--- config.mk ---
export PLATFORM = ihp-sg13g2
export DESIGN_NAME = ps2_key_decoder
export DESIGN_NICKNAME = d
export VERILOG_FILES = /design/src/rtl/ps2_pkg.sv /design/src/rtl/ps2_frame_rx.sv /design/src/rtl/ps2_key_decoder.sv
export SDC_FILE = /design/constraint.sdc
export NUM_CORES = 1
export LEC_CHECK = 0
export BUFFER_PORTS_ARGS = -buffer_cell sg13g2_buf_4
export CORE_ASPECT_RATIO = 0.75
export CORE_MARGIN = 30
export CORE_UTILIZATION = 45
export CTS_CLUSTER_SIZE = 8
export DETAILED_ROUTE_END_ITERATION = 8
export RECOVER_POWER = 100
export SYNTH_ARGS = -nofsm -noshare
export SYNTH_HDL_FRONTEND = slang
export SYNTH_SLANG_ARGS = --single-unit
--- constraint.sdc ---
create_clock -name clk -period 2.1 [get_ports clk]
set_input_delay 0.21 -clock clk [delete_from_list [all_inputs] [get_ports clk]]
set_output_delay 0.21 -clock clk [all_outputs]
set_load 0.05 [all_outputs]
--- src/rtl/ps2_pkg.sv ---
// PS/2 receive/decode shared definitions.
//   SC_BREAK / SC_EXT : prefix bytes stripped by the decoder
//   FRAME_BITS        : start + 8 data + parity + stop
//   rx_state_e        : frame receiver state encoding
//   sc_to_alph()      : set-2 letter make code -> 1..26, 0 for anything else
package ps2_pkg;

    localparam logic [7:0]  SC_BREAK   = 8'hF0;
    localparam logic [7:0]  SC_EXT     = 8'hE0;
    localparam int unsigned FRAME_BITS = 11;

    typedef enum logic [1:0] {
        IDLE  = 2'd0,
        RECV  = 2'd1,
        CHECK = 2'd2
    } rx_state_e;

    function automatic logic [4:0] sc_to_alph(input logic [7:0] sc);
        logic [4:0] idx;
        case (sc)
            8'h1C: idx = 5'd1;   8'h32: idx = 5'd2;   8'h21: idx = 5'd3;
            8'h23: idx = 5'd4;   8'h24: idx = 5'd5;   8'h2B: idx = 5'd6;
            8'h34: idx = 5'd7;   8'h33: idx = 5'd8;   8'h43: idx = 5'd9;
            8'h3B: idx = 5'd10;  8'h42: idx = 5'd11;  8'h4B: idx = 5'd12;
            8'h3A: idx = 5'd13;  8'h31: idx = 5'd14;  8'h44: idx = 5'd15;
            8'h4D: idx = 5'd16;  8'h15: idx = 5'd17;  8'h2D: idx = 5'd18;
            8'h1B: idx = 5'd19;  8'h2C: idx = 5'd20;  8'h3C: idx = 5'd21;
            8'h2A: idx = 5'd22;  8'h1D: idx = 5'd23;  8'h22: idx = 5'd24;
            8'h35: idx = 5'd25;  8'h1A: idx = 5'd26;
            default: idx = 5'd0;
        endcase
        return idx;
    endfunction

endpackage

--- src/rtl/ps2_frame_rx.sv ---
// PS/2 frame receiver: synchronises the raw pins, detects PS/2 clock falling
// edges, shifts in an 11-bit frame LSB first and checks odd parity and stop.
//   clk, rst_n  : system clock, async active-low reset
//   ps2_clk     : raw PS/2 clock pin
//   ps2_data    : raw PS/2 data pin
//   rx_byte     : received data byte (valid while byte_vld is high)
//   byte_vld    : one-cycle strobe, good frame
//   frame_err   : one-cycle strobe, parity/stop error or partial-frame timeout
module ps2_frame_rx
    import ps2_pkg::*;
#(
    parameter int unsigned TIMEOUT_CYC = 200000,
    parameter int unsigned SYNC_STAGES = 2
) (
    input  logic       clk,
    input  logic       rst_n,
    input  logic       ps2_clk,
    input  logic       ps2_data,
    output logic [7:0] rx_byte,
    output logic       byte_vld,
    output logic       frame_err
);

    localparam int unsigned TW = $clog2(TIMEOUT_CYC + 1);
    localparam logic [3:0]  LAST_BIT = 4'(FRAME_BITS - 1);

    logic [SYNC_STAGES-1:0] clk_sync_q, clk_sync_d;
    logic [SYNC_STAGES-1:0] data_sync_q, data_sync_d;
    logic                   clk_prev_q, clk_prev_d;
    rx_state_e              state_q, state_d;
    logic [3:0]             bit_cnt_q, bit_cnt_d;
    logic [9:0]             shift_q, shift_d;
    logic [TW-1:0]          tmo_q, tmo_d;

    logic clk_s, data_s, fe, tmo_hit;

    assign clk_s   = clk_sync_q[SYNC_STAGES-1];
    assign data_s  = data_sync_q[SYNC_STAGES-1];
    assign fe      = clk_prev_q & ~clk_s;
    assign tmo_hit = (tmo_q == TW'(TIMEOUT_CYC));
    assign rx_byte = shift_q[7:0];

    always_comb begin
        clk_sync_d  = {clk_sync_q[SYNC_STAGES-2:0], ps2_clk};
        data_sync_d = {data_sync_q[SYNC_STAGES-2:0], ps2_data};
        clk_prev_d  = clk_s;
        tmo_d       = fe ? '0 : (tmo_hit ? tmo_q : tmo_q + TW'(1));

        state_d   = state_q;
        bit_cnt_d = bit_cnt_q;
        shift_d   = shift_q;
        byte_vld  = 1'b0;
        frame_err = 1'b0;

        case (state_q)
            IDLE: begin
                // A falling edge with data high is not a start bit: ignore it.
                if (fe && !data_s) begin
                    state_d   = RECV;
                    bit_cnt_d = 4'd1;
                end
            end
            RECV: begin
                // An edge in the same cycle as the timeout keeps the frame alive.
                if (fe) begin
                    shift_d = {data_s, shift_q[9:1]};
                    if (bit_cnt_q == LAST_BIT) begin
                        state_d   = CHECK;
                        bit_cnt_d = '0;
                    end else begin
                        bit_cnt_d = bit_cnt_q + 4'd1;
                    end
                end else if (tmo_hit) begin
                    frame_err = 1'b1;
                    state_d   = IDLE;
                    bit_cnt_d = '0;
                end
            end
            CHECK: begin
                // shift_q = {stop, parity, data[7:0]}; odd parity over data+parity.
                state_d = IDLE;
                if (shift_q[9] && (^shift_q[8:0])) begin
                    byte_vld = 1'b1;
                end else begin
                    frame_err = 1'b1;
                end
            end
            default: begin
                state_d   = IDLE;
                bit_cnt_d = '0;
            end
        endcase
    end

    always_ff @(posedge clk or negedge rst_n) begin
        if (!rst_n) begin
            clk_sync_q  <= '1;
            data_sync_q <= '1;
            clk_prev_q  <= 1'b1;
            state_q     <= IDLE;
            bit_cnt_q   <= '0;
            shift_q     <= '0;
            tmo_q       <= '0;
        end else begin
            clk_sync_q  <= clk_sync_d;
            data_sync_q <= data_sync_d;
            clk_prev_q  <= clk_prev_d;
            state_q     <= state_d;
            bit_cnt_q   <= bit_cnt_d;
            shift_q     <= shift_d;
            tmo_q       <= tmo_d;
        end
    end

endmodule

--- src/rtl/ps2_key_decoder.sv ---
// PS/2 keyboard receive-and-decode stage. Strips F0 (break) and E0 (extended)
// prefixes and reports letter make codes as index 1..26.
//   clk, rst   : system clock, async active-low reset
//   clk_in     : raw PS/2 clock pin
//   data_in    : raw PS/2 data pin
//   alph       : last letter pressed, 1=A..26=Z, 0 = none since reset
//   key_valid  : one-cycle pulse when alph is loaded by a letter make code
//   scan_code  : last accepted data byte, prefixes included
//   frame_err  : one-cycle pulse on a rejected or timed-out frame
module ps2_key_decoder
    import ps2_pkg::*;
#(
    parameter int unsigned TIMEOUT_CYC = 200000,
    parameter int unsigned SYNC_STAGES = 2
) (
    input  logic       clk,
    input  logic       rst,
    input  logic       clk_in,
    input  logic       data_in,
    output logic [4:0] alph,
    output logic       key_valid,
    output logic [7:0] scan_code,
    output logic       frame_err
);

    logic [7:0] rx_byte;
    logic       byte_vld;
    logic       rx_err;

    ps2_frame_rx #(
        .TIMEOUT_CYC (TIMEOUT_CYC),
        .SYNC_STAGES (SYNC_STAGES)
    ) u_rx (
        .clk       (clk),
        .rst_n     (rst),
        .ps2_clk   (clk_in),
        .ps2_data  (data_in),
        .rx_byte   (rx_byte),
        .byte_vld  (byte_vld),
        .frame_err (rx_err)
    );

    logic [4:0] alph_q, alph_d;
    logic       key_valid_q, key_valid_d;
    logic [7:0] scan_code_q, scan_code_d;
    logic       brk_q, brk_d;
    logic       ext_q, ext_d;
    logic [4:0] idx;

    assign idx = sc_to_alph(rx_byte);

    always_comb begin
        alph_d      = alph_q;
        key_valid_d = 1'b0;
        scan_code_d = scan_code_q;
        brk_d       = brk_q;
        ext_d       = ext_q;

        if (byte_vld) begin
            scan_code_d = rx_byte;
            if (rx_byte == SC_BREAK) begin
                brk_d = 1'b1;
            end else if (rx_byte == SC_EXT) begin
                ext_d = 1'b1;
            end else if (brk_q || ext_q) begin
                // Byte following a prefix is consumed without a report.
                brk_d = 1'b0;
                ext_d = 1'b0;
            end else if (idx != 5'd0) begin
                alph_d      = idx;
                key_valid_d = 1'b1;
            end
        end
    end

    always_ff @(posedge clk or negedge rst) begin
        if (!rst) begin
            alph_q      <= '0;
            key_valid_q <= 1'b0;
            scan_code_q <= '0;
            brk_q       <= 1'b0;
            ext_q       <= 1'b0;
        end else begin
            alph_q      <= alph_d;
            key_valid_q <= key_valid_d;
            scan_code_q <= scan_code_d;
            brk_q       <= brk_d;
            ext_q       <= ext_d;
        end
    end

    assign alph      = alph_q;
    assign key_valid = key_valid_q;
    assign scan_code = scan_code_q;
    assign frame_err = rx_err;

endmodule
==> results of run 1 <==
power by group through the flow:
stage / clock, mW / sequential (mW) / combinational, mW
detailed placement: 0 / 1.81 / 0.786
finish: 0.378 / 1.79 / 0.785
global route: 0.423 / 1.81 / 0.851
floorplan: 0 / 1.79 / 0.620
global placement: 0 / 1.81 / 0.781
CTS: 0.395 / 1.79 / 0.795
state kept, by name (all words and copies together), names as in the netlist:
name,flops
alph,5
brk_q,1
ext_q,1
key_valid,1
scan_code,8
u_rx.bit_cnt_q,4
u_rx.clk_prev_q,1
u_rx.clk_sync_q,2
u_rx.data_sync_q,2
u_rx.shift_q,10
u_rx.state_q,2
u_rx.tmo_q,18
placed cells by master, fill, tap and decap left out, types with 8 or more instances in the layout:
| master | synthesis | routed |
|---|---|---|
| a21oi_1 | 9 | 9 |
| and2_1 | 9 | 9 |
| buf_1 | 7 | 41 |
| buf_4 | 0 | 9 |
| dfrbpq_1 | 55 | 55 |
| inv_1 | 16 | 17 |
| mux2_1 | 16 | 16 |
| nand2_1 | 20 | 20 |
| nand2b_1 | 14 | 14 |
| nand3_1 | 11 | 11 |
| nor2_1 | 37 | 37 |
| nor2b_1 | 8 | 8 |
| o21ai_1 | 31 | 31 |
| xnor2_1 | 16 | 16 |
| xor2_1 | 11 | 11 |
cell families (layout without fill, tap and decap cells):
group	after synthesis	count (layout)	synth area share, %
multiplexers	16	16	5.42
XOR/XNOR	27	27	7.31
AO/OA/AOI/OAI	53	53	9.81
flip-flops	55	55	50.3
AND/OR/NAND/NOR	134	134	22.5
buffers and inverters	32	70	4.64
cell usage after synthesis, types with 6 or more instances:
library cell	number	area, um^2
and2_1	9	81.6
nand2_1	20	145
buf_1	7	50.8
dfrbpq_1	55	2690
buf_2	7	63.5
mux2_1	16	290
o21ai_1	31	281
nand2b_1	14	127
nor2_1	37	269
a21oi_1	9	81.6
a21o_1	6	76.2
nor2b_1	8	72.6
nand3_1	11	99.8
xnor2_1	16	232
xor2_1	11	160
nor4_1	6	65.3
inv_1	16	87.1
nand3b_1	6	76.2
critical path: stages (launching register included):
cell	delay, ns
dfrbpq_1	0.26
xnor2_1	0.17
xnor2_1	0.13
xnor2_1	0.17
xor2_1	0.17
o21ai_1	0.08
o21ai_1	0.06
buf_1	0.24
through the flow:
stage / cell area [um^2] / instances / util (%)
final: 5660 / 355 / 49.6
after CTS: 5790 / 355 / 50.7
after floorplan: 5360 / 317 / -
after global placement: 5650 / 345 / 49.5
after detailed placement: 5650 / 345 / 49.5
after global routing: 5660 / 355 / 49.6
per-layer routing:
metal,GRT usage (%),vias up
Metal1,-,1199
Metal2,9.25,1040
Metal3,7.62,39
Metal4,0,2
Metal5,0,-
cell type report:
type	count	area share, %
multi-input cells	230	42.5
flip-flops and latches	55	47.6
inverters	16	1.54
clock buffers	9	2.31
repair buffers	44	5.93
clock inverters	1	0.0962
final timing paths:
kind | startpoint | endpoint | slack (ns) | cells past startpoint
setup / recovery | u_rx.shift_q[5] | frame_err | 0.36 | 7
hold reg to reg | u_rx.clk_sync_q[0] | u_rx.clk_sync_q[1] | 0.20 | 0
setup reg to reg | u_rx.tmo_q[0] | u_rx.tmo_q[17] | 0.41 | 7
hold / removal | data_in | u_rx.data_sync_q[0] | 0.20 | 2
min in group asynchronous | rst | u_rx.bit_cnt_q[2] | 0.27 | 1
max in group asynchronous | rst | u_rx.tmo_q[2] | 1.32 | 3
==> results.tsv, run 1 <==
stage	metric	value	unit
placed_design	routability cong.	0.482	
finish	area of the multi-input gates	2410	um^2
sta	Final Hold Fails	0	
power	Power Density	521	nW/um^2
yosys	YS warnings	1	
routing	DR WL/cell	24.3	um
yosys	register bit count reported by yosys	55	
sta	Final Hold Slack	0.196	ns
yosys	Cells after Synth	317	
routing	Vias	2280	
routing	drt first-iter violations	125	
yosys	library cells used by synthesis	30	
floorplan	Die Ht	155	um
power	total power	2.95	mW
sta	post-route minimum period	1.74	ns
power	switching share of power	27.3	%
routing	first drt pass iteration count	4	
routing	top sig layer	Metal5	
clocking	root buffer cell	buf_4	
global_routing	vias in the first global route	2434	
power	Max VDD drop	9.61	mV
floorplan	total core area	11400	um^2
routing	Post-Route WL	8610	um
critical_path	Startpoint Class	flip-flop	
sta	final worst setup slack	0.365	ns
power	Lkg Pwr	384	nW
global_routing	first-pass GRT wire length	14100	um
sta	setup TNS	0	ns
flow_run	Max-Cap Viols	0	
routing	Remaining DRCs	0	
yosys	Syn Nets	321	
routing	Metal3 wire length	4360	um
finish	proportion of layout cells with a drive suffix above 1	2.82	%
sta	fmax	576	MHz
clocking	H-tree depth	3	
power	Reg power frac	60.6	%
clocking	post-cts repair resize count	0	
critical_path	crit end category	primary output	
finish	Area Overhead vs Synth	5.59	%
power	Switching Power	806	uW
yosys	Seq/Total Area, Yosys	50.3	%
finish	register area	2690	um^2
clocking	# Post-CTS Setup Buffers	0	
sta	unrepaired setup endpoints after global routing	no	
sta	Slew Viols, Final	0	
run_status	outcome	complete, no violations	
sta	max-fanout violation count	0	
placed_design	IO Port Bufs	18	
global_routing	pin count of the biggest net entering global routing	9	
power	Clock Power Share	12.8	%
sta	clock skew	0.00842	ns
power	combinational fraction of design power	26.6	%
critical_path	Setup CP Type	reg2out	
floorplan	FP Rows	24	
floorplan	Die Width	186	um
finish	# diodes	0	
floorplan	Ports	19	
global_routing	initial antenna violation count	0	
placed_design	Setup Slack @ Placement	0.475	ns
clocking	Worst-path clk slew	0.05	ns
routing	Metal4 WL	152	um
clocking	hold buffer count at cts	0	
floorplan	initial core utilization	47.0	%
global_routing	GRT Util Overall	4.18	%
sta	Worst Max-Slew Pin Slew	0.517	ns
power	Pint	2.14	mW
routing	Antenna Violating Nets Remaining	0	
floorplan	n_taps	0	
sta	worst rel slew slack	79.4	%
routing	WL Metal2	4100	um
critical_path	Max FO, Critical Path	7	
clocking	CTS Buf Count	9	
critical_path	required time of the critical path	1.89	ns
routing	via/cell ratio	6.42	
floorplan	Die Footprint	28700	um^2
yosys	post-synthesis cell area	5360	um^2
sta	endpoints failing setup	0	
clocking	Clock Sinks	55	
yosys	syn avg cell area	16.9	um^2
finish	fill count	642	
placed_design	Post-DP HPWL	6500	um
clocking	clock buffer depth	2	
finish	Post-layout nets	360	
clocking	CTS tree	built	
clocking	worst skew pair latency	0.24	ns
worst_hold_path	worst hold path type	in2reg	
sta	period utilization	82.6	%
global_routing	Congestion Overflow GR	0	
critical_path	Arr. time, crit path	1.53	ns
yosys	Post-synth top flop	dfrbpq_1	
Note: power is estimated with default switching activity, not from simulation.
==> inputs of run 2 (changes only) <==
Clock period 2.1 ns to 1.8 ns, I/O delays scaled along.
==> results.tsv, run 2 (synthesized netlist as in run 1, its figures left out) <==
stage	metric	value	unit
run_status	outcome	complete, no violations	
worst_hold_path	worst hold path type	in2reg	
finish	most frequent cells in the layout	dfrbpq_1, buf_1, nor2_1	
sta	post-route minimum period	1.64	ns
power	total power	3.45	mW
routing	first drt pass iteration count	4	
clocking	CTS tree	built	
global_routing	GRT Util Overall	4.10	%
global_routing	first-pass GRT wire length	13700	um
finish	most common cell after layout, fill and taps aside	dfrbpq_1	
floorplan	initial core utilization	47.0	%
routing	Remaining DRCs	0	
finish	Design Area, Final	5730	um^2
routing	DR WL/cell	23.7	um
power	switching share of power	27.1	%
sta	max-fanout violation count	0	
flow_run	Max-Cap Viols	0	
critical_path	Setup CP Type	reg2reg	
sta	endpoints failing setup	0	
routing	Metal4 WL	233	um
clocking	Clock Sinks	55	
sta	final worst setup slack	0.164	ns
power	Max VDD drop	5.33	mV
placed_design	IO Port Bufs	18	
routing	via/cell ratio	6.29	
power	Clock Power Share	12.5	%
global_routing	pin count of the biggest net entering global routing	9	
critical_path	required time of the critical path	1.92	ns
power	Lkg Pwr	382	nW
critical_path	Startpoint Class	flip-flop	
clocking	worst skew pair latency	0.24	ns
placed_design	Setup Slack @ Placement	0.170	ns
worst_hold_path	Worst Hold Path EP	u_rx.clk_sync_q[0]	
floorplan	Die Ht	155	um
clocking	H-tree depth	3	
finish	Core Util, Final	50.2	%
floorplan	Die Width	186	um
worst_hold_path	worst hold start	clk_in	
clocking	clock buffer depth	2	
sta	Final Hold Fails	0	
sta	unrepaired setup endpoints after global routing	no	
clocking	hold buffer count at cts	0	
routing	drt first-iter violations	175	
finish	max reg flops	18	
critical_path	Worst R2R Start	u_rx.shift_q[0]	
clocking	CTS Buf Count	9	
sta	setup TNS	0	ns
placed_design	routability cong.	0.489	
routing	WL Metal2	3930	um
finish	most flop-heavy register	u_rx.tmo_q	
finish	fill count	643	
power	Pint	2.51	mW
finish	# diodes	0	
floorplan	Die Footprint	28700	um^2
sta	period utilization	90.9	%
floorplan	n_taps	0	
sta	Final Hold Slack	0.165	ns
global_routing	Congestion Overflow GR	0	
sta	worst rel slew slack	88.7	%
power	Reg power frac	60.2	%
routing	Vias	2282	
power	Switching Power	935	uW
global_routing	vias in the first global route	2330	
power	Power Density	602	nW/um^2
sta	fmax	611	MHz
sta	Slew Viols, Final	0	
worst_hold_path	hold depth	2	
critical_path	FF-to-FF path depth	9	
global_routing	initial antenna violation count	0	
critical_path	Max FO, Critical Path	7	
critical_path	Worst R2R Setup Slack	0.16	ns
sta	Worst Max-Slew Pin Slew	0.284	ns
finish	proportion of layout cells with a drive suffix above 1	3.31	%
placed_design	Placed Cells	352	
routing	Post-Route WL	8590	um
critical_path	Arr. time, crit path	1.76	ns
clocking	root buffer cell	buf_4	
clocking	Worst-path clk slew	0.05	ns
critical_path	crit end category	flip-flop	
placed_design	Post-DP HPWL	6640	um
routing	Metal3 wire length	4420	um
finish	Area Overhead vs Synth	6.84	%
finish	Post-layout nets	368	
floorplan	total core area	11400	um^2
power	combinational fraction of design power	27.3	%
floorplan	FP Rows	24	
critical_path	reg-to-reg endpoint	alph[4]	
sta	clock skew	0.00638	ns
finish	non-filler cells, final	363	
floorplan	Ports	19	
routing	Antenna Violating Nets Remaining	0	
placed_design	Placed Area	5700	um^2
==> run 2: changes by cell type in the layout (fill, tap and decap cells not counted), sizes merged <==
cell / delta
buf: +8
==> run 2: power groups by stage <==
stage,Sequential (mW),Combinational (mW),Clock (mW)
floorplan,2.09,0.724,0
global placement,2.09,0.954,0
detailed placement,2.10,0.950,0
CTS,2.08,0.958,0.448
global route,2.09,1.03,0.482
finish,2.08,0.943,0.430
==> run 2: worst max-delay path, stage by stage, from the launching register on <==
cell	delay (ns)
dfrbpq_1	0.22
buf_2	0.13
buf_1	0.13
nand2b_1	0.16
a22oi_1	0.12
nand2b_1	0.10
nand3_1	0.13
nand3b_1	0.18
o21ai_1	0.17
mux2_1	0.19
==> run 2: repair_timing <==
action                     4_1_cts  5_1_grt
setup endpoints to repair        0        1
resized for setup                0        1
setup buffers                    0        1
==> run 2: routing by layer <==
| layer | up-vias | global-route usage (%) | share of wire (%) |
|---|---|---|---|
| Metal1 | 1215 | - | - |
| Metal2 | 1008 | 8.67 | 46 |
| Metal3 | 57 | 7.78 | 51 |
| Metal4 | 2 | 0 | 2.7 |
| Metal5 | - | 0 | 0.035 |
==> run 2: cell type report <==
cell class	count	area, um^2	share of cell area [%]
clock buffer	9	131	2.28
sequential	55	2690	47.1
multi-input combinational	230	2410	42.2
clock inverter	1	5.44	0.0951
inverter	16	87.1	1.52
timing repair buffer	52	394	6.88
==> run 2: how the worst max path moves through the flow <==
stage	start	slack, ns	to	depth (start not counted)
4_1_cts	u_rx.shift_q[0]	0.15	alph[4]	9
3_3_place_gp	u_rx.shift_q[0]	0.16	alph[4]	9
6_report	u_rx.shift_q[0]	0.16	alph[4]	9
5_1_grt	u_rx.tmo_q[0]	0.03	u_rx.tmo_q[17]	7
3_5_place_dp	u_rx.shift_q[0]	0.17	alph[4]	9
2_1_floorplan	u_rx.tmo_q[0]	0.39	u_rx.tmo_q[17]	7
==> inputs of run 3 (changes only) <==
Settings changed: CORE_MARGIN 30 to 24, SYNTH_HIERARCHICAL from default to 1.
Clock period 1.8 ns to 2 ns, I/O delays scaled along.
==> results.tsv, run 3 <==
stage	metric	value	unit
routing	WL Metal2	4150	um
critical_path	Max FO, Critical Path	6	
sta	period utilization	85.6	%
global_routing	GRT busiest layer	Metal2	
placed_design	IO Port Bufs	18	
global_routing	GRT Util Overall	4.97	%
critical_path	Arr. time, crit path	1.51	ns
routing	first drt pass iteration count	4	
global_routing	initial antenna violation count	0	
finish	proportion of layout cells with a drive suffix above 1	4.90	%
critical_path	Setup CP Type	reg2out	
critical_path	CP cell instances	nor4_1 -> nand4_1 -> nor4_2 -> nand3_1 -> a21oi_1 -> buf_2	
critical_path	CP top delay family	simple AND/OR/NAND/NOR gates	
finish	register area	2690	um^2
critical_path	Worst R2R Setup Slack	0.30	ns
sta	unrepaired setup endpoints after global routing	no	
finish	max reg flops	18	
finish	most flop-heavy register	u_rx/tmo_q	
yosys	Cells after Synth	332	
routing	DR WL/cell	24.1	um
yosys	library cells used by synthesis	37	
placed_design	Post-DP HPWL	6800	um
finish	# diodes	0	
routing	Metal4 WL	235	um
floorplan	Die Width	178	um
finish	most common cell after layout, fill and taps aside	dfrbpq_1	
floorplan	total core area	12200	um^2
finish	most frequent cells in the layout	dfrbpq_1, buf_1, nor2_1	
clocking	clock buffer depth	2	
sta	endpoints failing setup	0	
yosys	Synth area leaders	dfrbpq_1, mux2_1, nor2_1, xnor2_1, a21oi_1	
global_routing	pin count of the biggest net entering global routing	9	
routing	Post-Route WL	8850	um
clocking	hold buffer count at cts	0	
yosys	Seq/Total Area, Yosys	47.4	%
clocking	H-tree depth	3	
power	Max VDD drop	4.77	mV
finish	area of the multi-input gates	2540	um^2
sta	post-route minimum period	1.71	ns
critical_path	Worst R2R Start	u_rx/shift_q[1]	
global_routing	vias in the first global route	2561	
yosys	Syn Nets	336	
sta	Slew Viols, Final	0	
floorplan	Die Footprint	25800	um^2
global_routing	GR Util Metal3	8.89	%
placed_design	routability cong.	0.500	
routing	Antenna Violating Nets Remaining	0	
critical_path	Crit-path slowest cell	nor4_2	
clocking	# Post-CTS Setup Buffers	0	
sta	worst rel slew slack	85.1	%
critical_path	Max stage delay on crit path	0.26	ns
yosys	YS warnings	4	
routing	via/cell ratio	6.51	
finish	Post-layout nets	372	
clocking	CTS Buf Count	9	
yosys	Synth top area share	47.4	%
floorplan	n_taps	0	
yosys	post-synthesis cell area	5690	um^2
floorplan	Ports	19	
critical_path	Startpoint Class	flip-flop	
clocking	root buffer cell	buf_4	
critical_path	worst setup path start	u_rx/tmo_q[0]	
routing	Metal3 wire length	4440	um
yosys	syn avg cell area	17.1	um^2
clocking	post-cts repair resize count	0	
flow_run	Max-Cap Viols	0	
floorplan	Die Ht	145	um
yosys	top cells by count, synth	dfrbpq_1, nor2_1, nand2_1, mux2_1	
sta	clock skew	0.00516	ns
sta	Final Hold Fails	0	
finish	non-filler cells, final	367	
global_routing	Metal2 Track Usage GR	11.2	%
placed_design	Placed Cells	357	
power	Power Density	530	nW/um^2
finish	Area Overhead vs Synth	2.33	%
clocking	Worst-path clk slew	0.05	ns
worst_hold_path	worst hold path type	in2reg	
floorplan	initial core utilization	46.4	%
yosys	most common cell in the netlist	dfrbpq_1	
run_status	outcome	complete, no violations	
power	Lkg Pwr	420	nW
finish	fill count	746	
critical_path	WP buf/inv	1	
sta	max-fanout violation count	0	
clocking	CTS tree	built	
sta	Final Hold Slack	0.198	ns
routing	Remaining DRCs	0	
floorplan	FP Rows	25	
clocking	Clock Sinks	55	
critical_path	required time of the critical path	1.80	ns
global_routing	first-pass GRT wire length	15200	um
critical_path	crit end category	primary output	
global_routing	Congestion Overflow GR	0	
global_routing	GR Util Metal4	0	%
yosys	register bit count reported by yosys	55	
sta	fmax	584	MHz
sta	setup TNS	0	ns
clocking	worst skew pair latency	0.23	ns
sta	Worst Max-Slew Pin Slew	0.373	ns
worst_hold_path	worst hold start	data_in	
yosys	Post-synth top flop	dfrbpq_1	
routing	drt first-iter violations	209	
yosys	area leader, netlist	dfrbpq_1	
routing	Vias	2388	
==> run 3: logic make-up (layout without fill, tap and decap cells) <==
family,after synthesis,after routing,share of synthesized area (%)
buf+inv,40,75,7.43
simple gates,145,145,23.7
flops,55,55,47.4
mux,21,21,6.73
xor+xnor,25,25,6.38
compound gates,46,46,8.42
==> run 3: per-layer routing <==
metal   share of wire [%]  vias to the layer above
Metal1                  -                     1248
Metal2                 47                     1100
Metal3                 50                       37
Metal4                2.7                        3
Metal5               0.28                        -
==> run 3: area by class of cell <==
| cell class | instances | area share (%) |
|---|---|---|
| sequential | 55 | 46.3 |
| multi-input combinational | 237 | 43.6 |
| timing repair buffer | 46 | 6.02 |
| clock buffer | 9 | 2.24 |
| inverter | 19 | 1.78 |
| clock inverter | 1 | 0.0935 |
==> run 3: power by group <==
part | total, mW | switching (mW) | internal, mW
clock network | 0.392 | 0.224 | 0.168
registers | 1.85 | 0.117 | 1.74
logic | 0.839 | 0.488 | 0.351
==> run 3: worst paths after layout <==
kind                                       end  depth (start not counted)
max                                  frame_err                          6
min                        u_rx/data_sync_q[0]                          2
max reg2reg                            alph[0]                          9
min reg2reg                u_rx/data_sync_q[1]                          0
max in group asynchronous        u_rx/tmo_q[9]                          3
min in group asynchronous    u_rx/bit_cnt_q[0]                          1
==> run 3: through the flow <==
step | cell area (um^2) | power [mW] | setup slack, ns | utilization [%]
after floorplan | 5690 | 2.62 | 0.622 | -
after global placement | 5840 | 2.74 | 0.333 | 47.6
after detailed placement | 5840 | 2.75 | 0.292 | 47.6
after global routing | 5820 | 3.25 | 0.0702 | 47.5
final | 5820 | 3.08 | 0.287 | 47.5
after CTS | 5970 | 3.14 | 0.235 | 48.8
